$ cat src/rtl/aes_job_arbiter_if.sv
// Job/response bundle between two requesters, the arbiter,
// the cipher core and the response consumer.
interface aes_job_arbiter_if;
  logic         req0_valid;
  logic         req0_ready;
  logic [127:0] req0_text;
  logic [127:0] req0_key;
  logic         req1_valid;
  logic         req1_ready;
  logic [127:0] req1_text;
  logic [127:0] req1_key;
  logic [127:0] aes_text;
  logic [127:0] aes_key;
  logic [127:0] aes_ct;
  logic         rsp_valid;
  logic         rsp_ready;
  logic         rsp_id;
  logic [127:0] rsp_data;

  modport master (
    output req0_valid, req0_text, req0_key,
    input  req0_ready,
    output req1_valid, req1_text, req1_key,
    input  req1_ready,
    input  aes_text, aes_key,
    output aes_ct,
    input  rsp_valid, rsp_id, rsp_data,
    output rsp_ready
  );

  modport slave (
    input  req0_valid, req0_text, req0_key,
    output req0_ready,
    input  req1_valid, req1_text, req1_key,
    output req1_ready,
    output aes_text, aes_key,
    input  aes_ct,
    output rsp_valid, rsp_id, rsp_data,
    input  rsp_ready
  );
endinterface

$ cat src/rtl/aes_job_arbiter.sv
// Two-requester arbiter for a fixed-latency AES core.
// One job in flight; alternating priority on contention.
module aes_job_arbiter #(
  parameter int LATENCY = 10
) (
  input  logic clk,
  input  logic nrst,
  aes_job_arbiter_if.slave bus,
  output logic busy
);

  typedef enum logic [1:0] {
    IDLE,
    BUSY,
    RESP
  } state_t;

  localparam logic [7:0] LAT = 8'(LATENCY);

  state_t       state_q, state_d;
  logic         prio_q, prio_d;
  logic [7:0]   cnt_q, cnt_d;
  logic [127:0] text_q, text_d;
  logic [127:0] key_q, key_d;
  logic [127:0] data_q, data_d;
  logic         id_q, id_d;

  logic gnt;
  logic hit0;
  logic hit1;

  // Grant index: prio only matters when both requesters contend
  always_comb begin
    gnt = prio_q;
    if (!(bus.req0_valid && bus.req1_valid)) begin
      gnt = bus.req1_valid;
    end
  end

  assign hit0 = (state_q == IDLE) && bus.req0_valid && !gnt;
  assign hit1 = (state_q == IDLE) && bus.req1_valid && gnt;

  // Next-state and datapath loads
  always_comb begin
    state_d = state_q;
    prio_d  = prio_q;
    cnt_d   = cnt_q;
    text_d  = text_q;
    key_d   = key_q;
    data_d  = data_q;
    id_d    = id_q;
    unique case (state_q)
      IDLE: begin
        if (hit0 || hit1) begin
          text_d  = hit1 ? bus.req1_text : bus.req0_text;
          key_d   = hit1 ? bus.req1_key : bus.req0_key;
          id_d    = hit1;
          prio_d  = !hit1;
          cnt_d   = LAT;
          state_d = BUSY;
        end
      end
      BUSY: begin
        if (cnt_q != 8'd0) begin
          cnt_d = cnt_q - 8'd1;
        end
        if (cnt_q <= 8'd1) begin
          data_d  = bus.aes_ct;
          state_d = RESP;
        end
      end
      RESP: begin
        if (bus.rsp_ready) begin
          state_d = IDLE;
        end
      end
      default: begin
        state_d = IDLE;
      end
    endcase
  end

  // State and datapath registers
  always_ff @(posedge clk or negedge nrst) begin
    if (!nrst) begin
      state_q <= IDLE;
      prio_q  <= 1'b0;
      cnt_q   <= 8'd0;
      text_q  <= '0;
      key_q   <= '0;
      data_q  <= '0;
      id_q    <= 1'b0;
    end else begin
      state_q <= state_d;
      prio_q  <= prio_d;
      cnt_q   <= cnt_d;
      text_q  <= text_d;
      key_q   <= key_d;
      data_q  <= data_d;
      id_q    <= id_d;
    end
  end

  // Readies are forced low while reset is held
  assign bus.req0_ready = hit0 && nrst;
  assign bus.req1_ready = hit1 && nrst;
  assign bus.aes_text   = text_q;
  assign bus.aes_key    = key_q;
  assign bus.rsp_valid  = (state_q == RESP);
  assign bus.rsp_id     = id_q;
  assign bus.rsp_data   = data_q;
  assign busy           = (state_q != IDLE);

endmodule

$ cat src/flat_wrapper.sv
// flat-port wrapper written by rule: the top's interface ports become plain ports
module aes_job_arbiter_flat 
#(
  parameter int LATENCY = 10
)
  (clk, nrst, busy, bus_req0_valid, bus_req0_text, bus_req0_key, bus_req0_ready, bus_req1_valid, bus_req1_text, bus_req1_key, bus_req1_ready, bus_aes_text, bus_aes_key, bus_aes_ct, bus_rsp_valid, bus_rsp_id, bus_rsp_data, bus_rsp_ready);
  aes_job_arbiter_if bus_i ();
  input  logic clk;
  input  logic nrst;
  output logic busy;
  input wire logic [$bits(bus_i.req0_valid)-1:0] bus_req0_valid;
  input wire logic [$bits(bus_i.req0_text)-1:0] bus_req0_text;
  input wire logic [$bits(bus_i.req0_key)-1:0] bus_req0_key;
  output wire logic [$bits(bus_i.req0_ready)-1:0] bus_req0_ready;
  input wire logic [$bits(bus_i.req1_valid)-1:0] bus_req1_valid;
  input wire logic [$bits(bus_i.req1_text)-1:0] bus_req1_text;
  input wire logic [$bits(bus_i.req1_key)-1:0] bus_req1_key;
  output wire logic [$bits(bus_i.req1_ready)-1:0] bus_req1_ready;
  output wire logic [$bits(bus_i.aes_text)-1:0] bus_aes_text;
  output wire logic [$bits(bus_i.aes_key)-1:0] bus_aes_key;
  input wire logic [$bits(bus_i.aes_ct)-1:0] bus_aes_ct;
  output wire logic [$bits(bus_i.rsp_valid)-1:0] bus_rsp_valid;
  output wire logic [$bits(bus_i.rsp_id)-1:0] bus_rsp_id;
  output wire logic [$bits(bus_i.rsp_data)-1:0] bus_rsp_data;
  input wire logic [$bits(bus_i.rsp_ready)-1:0] bus_rsp_ready;
  assign bus_i.req0_valid = bus_req0_valid;
  assign bus_i.req0_text = bus_req0_text;
  assign bus_i.req0_key = bus_req0_key;
  assign bus_req0_ready = bus_i.req0_ready;
  assign bus_i.req1_valid = bus_req1_valid;
  assign bus_i.req1_text = bus_req1_text;
  assign bus_i.req1_key = bus_req1_key;
  assign bus_req1_ready = bus_i.req1_ready;
  assign bus_aes_text = bus_i.aes_text;
  assign bus_aes_key = bus_i.aes_key;
  assign bus_i.aes_ct = bus_aes_ct;
  assign bus_rsp_valid = bus_i.rsp_valid;
  assign bus_rsp_id = bus_i.rsp_id;
  assign bus_rsp_data = bus_i.rsp_data;
  assign bus_i.rsp_ready = bus_rsp_ready;
  aes_job_arbiter #(.LATENCY(LATENCY)) u_core (.clk(clk), .nrst(nrst), .bus(bus_i), .busy(busy));
endmodule
$ cat config.mk
export PLATFORM = ihp-sg13g2
export DESIGN_NAME = aes_job_arbiter_flat
export DESIGN_NICKNAME = d
export VERILOG_FILES = /design/src/rtl/aes_job_arbiter_if.sv /design/src/rtl/aes_job_arbiter.sv /design/src/flat_wrapper.sv
export SDC_FILE = /design/constraint.sdc
export NUM_CORES = 1
export LEC_CHECK = 0
export ABC_AREA = 1
export BUFFER_PORTS_ARGS = -buffer_cell sg13g2_buf_2
export CAP_MARGIN = 20
export CELL_PAD_IN_SITES_DETAIL_PLACEMENT = 1
export CELL_PAD_IN_SITES_GLOBAL_PLACEMENT = 2
export CORE_MARGIN = 18
export CORE_UTILIZATION = 29
export CTS_CLUSTER_DIAMETER = 100
export DETAILED_ROUTE_END_ITERATION = 7
export GPL_TIMING_DRIVEN = 0
export HOLD_SLACK_MARGIN = 0.06
export PLACE_DENSITY_LB_ADDON = 0.08
export SLEW_MARGIN = 40
export SYNTH_ARGS = -nofsm -noshare
export SYNTH_HDL_FRONTEND = slang
export SYNTH_SLANG_ARGS = --single-unit
$ cat constraint.sdc
create_clock -name clk -period 1.17 [get_ports clk]
set_input_delay 0.117 -clock clk [delete_from_list [all_inputs] [get_ports clk]]
set_output_delay 0.117 -clock clk [all_outputs]
set_load 0.02 [all_outputs]
==> impl_summary.log <==
INFO  metric run_status = complete, but fails checks
INFO  metric violations_in_the_final_reports = setup timing
INFO  metric cp_data_required_time = approximately 1.3 ns
INFO  metric first_global_vias = around 22000
INFO  metric root_buf_cell = sg13g2_buf_16
INFO  metric skew = around 0.011 ns
INFO  metric path_clk_slew = ~0.030 ns
INFO  metric share_seq_of_total_power = between 40 and 50%
INFO  metric first_pass_grt_wire_length = between 200000 and 250000 µm
INFO  metric maximum_vdd_drop = 23.1 mV
INFO  metric syn_area = 31000 µm²
INFO  metric synthTopCellsByArea = sg13g2_dfrbpq_1 (63%), sg13g2_a22oi_1 (9.0%), sg13g2_o21ai_1 (7.5%), sg13g2_mux2_1 (7.5%), sg13g2_inv_1 (4.7%)
INFO  metric totalWireLength = 157000 µm
INFO  metric crit_path_start_kind = flip-flop
INFO  metric die-height = 363 µm
INFO  metric slew_viol_final = 0
INFO  metric finalNetCount = approximately 4100
INFO  metric metal2Wirelength = roughly 80000 µm
INFO  metric drv_fanout = 0
INFO  metric share_of_final_layout_standard_cells_stronger_than_drive_strength_1 = about two fifths
INFO  metric clkLatencyLatePin = 0.29 ns
INFO  metric viasPerCell = between 5 and 6
INFO  metric worst_setup_path_end_kind = flip-flop
INFO  metric timing.final.setup_violations = around 320
INFO  metric synth_top_area_cell = sg13g2_dfrbpq_1
INFO  metric worst_pin_slew = about 0.30 ns
INFO  metric floorplan.initialDensity = 29.2%
INFO  metric synth_cell_type_count = 25
INFO  metric cts.sinks = 396
INFO  metric placed_cells_incl_taps = 2671
INFO  metric critical_path.cell_chain = inv_2 > nand2_2 > nand2_2 > nor2_2 > buf_8 > buf_2 > buf_8 > buf_16 > buf_8 > buf_8 > a22oi_1 > o21ai_1
INFO  metric net_count_after_synthesis = 2123
INFO  metric final.setup.tns = -27.82 ns
INFO  metric clock.fmax = about 0.74 GHz
INFO  metric yosys_warnings = 1
INFO  metric final_min_period_over_clock_period = 116%
INFO  metric finalHoldViolCount = 0
INFO  metric grt_start_max_net_pins = 11
INFO  metric max_slew_margin = just under 90%
INFO  metric detailed_place_hpwl = roughly 120000 µm
INFO  metric fraction_of_post_synthesis_cell_area_in_the_top_cell_type_by_area = ~63%
INFO  metric share_of_total_power_consumed_by_net_switching = slightly below 30%
INFO  metric seq_area_frac_synth = 62.6%
INFO  metric routedWlPerCell = about 45 µm
INFO  metric worst-path-max-fanout = 8
INFO  metric syn_area_per_cell = 21.0 µm²
INFO  metric number_of_drc_violations_after_detailed_routing_iteration_0 = roughly 1400
INFO  metric routed-wl-metal4 = ~7000 µm
INFO  metric ys_seq_elements = 396
INFO  metric tritoncts = done
INFO  metric dieWidth = roughly 360 µm
INFO  metric antenna_violations_before_repair = 5
INFO  metric hold_ws = roughly 0.09 ns
INFO  metric power_switching = about 0.021 W
INFO  metric power.static_leakage = 3280 nW
INFO  metric synth_most_common_cell = sg13g2_dfrbpq_1
INFO  metric critical_path.top_delay_family = buffers and inverters
INFO  metric p_total = 0.0710 W
INFO  metric io_buffers = ~1000
INFO  metric post-route-util = a little under three fifths
INFO  metric core = 106000 µm²
INFO  metric fill_cells = 6450
INFO  metric p_int = 0.0502 W
INFO  metric clk_path_buf_depth = 3
INFO  metric route.metal3.wl = 69100 µm
INFO  metric crit_top_cell = sg13g2_buf_8
INFO  metric post_synth_inst_count = roughly 1500
INFO  metric cp.arrival = ~1.5 ns
INFO  metric timing.max_cap.violations = 0
INFO  metric synth_commonest_cells = sg13g2_dfrbpq_1 (396), sg13g2_inv_1 (266), sg13g2_o21ai_1 (257), sg13g2_a22oi_1 (256), sg13g2_mux2_1 (128)
INFO  metric ant_nets = 0
INFO  metric vias = about 20000
INFO  metric final-instance-count-excl-fill = between 3000 and 4000
INFO  metric power.combinational.fraction = 41.1%
INFO  metric power.density = around 1200 nW/µm²
INFO  metric finalWeightedCongestion = about 0.71
INFO  metric min_path_type = input port to flip-flop
INFO  metric dieArea = 132000 µm²
INFO  metric boundaryPins = 1034
INFO  metric drc = 0
INFO  metric period_needed = about 1.4 ns
INFO  metric grt-ovfl-total = 0
INFO  metric track_usage = 14.5%
INFO  metric clkPwrFrac = about 17%
INFO  metric tritoncts_buffers = just under 60
INFO  metric critical_path.slowest_cell = sg13g2_a22oi_1
INFO  metric cp_num_buf_inv = 7
INFO  metric layout-area-overhead-vs-synth = 95.0%
INFO  metric crit_path_max_incr_delay = between 0.2 and 0.3 ns
INFO  metric crit_type = flip-flop to flip-flop
INFO  metric tap-cell-count = 0
INFO  metric synth_top_flop_cell = sg13g2_dfrbpq_1
INFO  metric placementRows = 86
INFO  metric grt_setup_unrepaired = true
INFO  metric post-route-worst-setup-slack = -0.190 ns
INFO  metric cts-htree-levels = 3
INFO  metric detailed_router_iteration_count_before_antenna_repair = 5
## stage by stage
step	setup WS, ns	instance area, µm²
finish	-0.190	60400
global route	-0.287	60400
CTS	-0.240	59900
detailed placement	-0.876	41500
global placement	-4.46	40400
floorplan	0.136	31000
## layout make-up
cell class	count	area, µm²	area share [%]
Buffer	95	3080	5.09
Antenna cell	1	5.44	0.00901
Inverter	270	1480	2.45
Clock buffer	65	2950	4.88
Sequential cell	396	19400	32.1
Clock inverter	1	10.9	0.0180
Multi-Input combinational cell	710	8060	13.3
Timing Repair Buffer	1906	25500	42.1
## cell usage in the layout (no fill, tap or decap), types with 14 or more instances in the layout
cell                  synthesis  final
sg13g2_buf_16                12    207
sg13g2_buf_1                  4    106
sg13g2_mux2_1               128    128
sg13g2_dfrbpq_1             396    390
sg13g2_inv_1                266    265
sg13g2_a22oi_1              256    256
sg13g2_dlygate4sd3_1          0    598
sg13g2_o21ai_1              257    257
sg13g2_buf_2                 24   1072
sg13g2_buf_4                 18     14
sg13g2_buf_8                 44     69
sg13g2_nand2_1               35     31
## kinds of logic after synthesis
logic type	after synthesis	share of synthesized area [%]
AOI/OAI and AO/OA	521	16.8
xor gates and xnor gates	1	0.0468
buffers and inverters	372	11.5
DFF	396	62.6
muxes	128	7.50
and+or+nand+nor	60	1.57
## power by group through the flow
stage	Sequential [W]	Combinational (W)	Clock, W
global route	0.0299	0.0307	0.0129
CTS	0.0294	0.0285	0.0124
finish	0.0295	0.0292	0.0124
floorplan	0.0325	0.00770	0
global placement	0.0296	0.0210	0
detailed placement	0.0294	0.0218	0
## sequential cells by signal, summed over array words and instances, names as in the netlist
| name | cells |
|---|---|
| u_core.cnt_q | 8 |
| u_core.bus.aes_text | 128 |
| u_core.bus.rsp_id | 1 |
| u_core.bus.rsp_data | 128 |
| u_core.state_q | 2 |
| u_core.bus.aes_key | 128 |
| u_core.prio_q | 1 |
## worst reg2reg max path, stage by stage (launching register included)
cell and delay [ns]:
sg13g2_dfrbpq_1 0.17, sg13g2_inv_2 0.03, sg13g2_nand2_2 0.05, sg13g2_nand2_2 0.04, sg13g2_nor2_2 0.04, sg13g2_buf_8 0.08
sg13g2_buf_2 0.09, sg13g2_buf_8 0.09, sg13g2_buf_16 0.09, sg13g2_buf_8 0.09, sg13g2_buf_8 0.09, sg13g2_a22oi_1 0.25
sg13g2_o21ai_1 0.11
## repair_timing
item | 4_1_cts | 5_1_grt
setup endpoints to repair | 420 | 381
pin swaps | 98 | 43
setup buffers | 107 | 12
hold endpoints to repair | 370 | 27
hold buffers | 569 | 29
gates resized for setup | 493 | 31
## worst paths after layout
kind | start | to | slack, ns | depth (start not counted)
max | u_core.prio_q | u_core.bus.aes_key[115] | -0.19 | 12
min | bus_req0_key[83] | u_core.bus.aes_key[83] | 0.09 | 3
max reg2reg | u_core.prio_q | u_core.bus.aes_key[115] | -0.19 | 12
min reg2reg | u_core.bus.aes_key[98] | u_core.bus.aes_key[98] | 0.29 | 2
max in group asynchronous | nrst | u_core.bus.rsp_data[24] | -0.05 | 6
min in group asynchronous | nrst | u_core.state_q[0] | 0.37 | 3
## per-layer routing
layer	track usage [%]	up-vias	share of wire, %
Metal1	-	9388	-
Metal2	34.8	10192	51
Metal3	23.4	758	44
Metal4	0.933	27	4.4
Metal5	0.132	-	0.36
(Power assumes the default switching activity.)
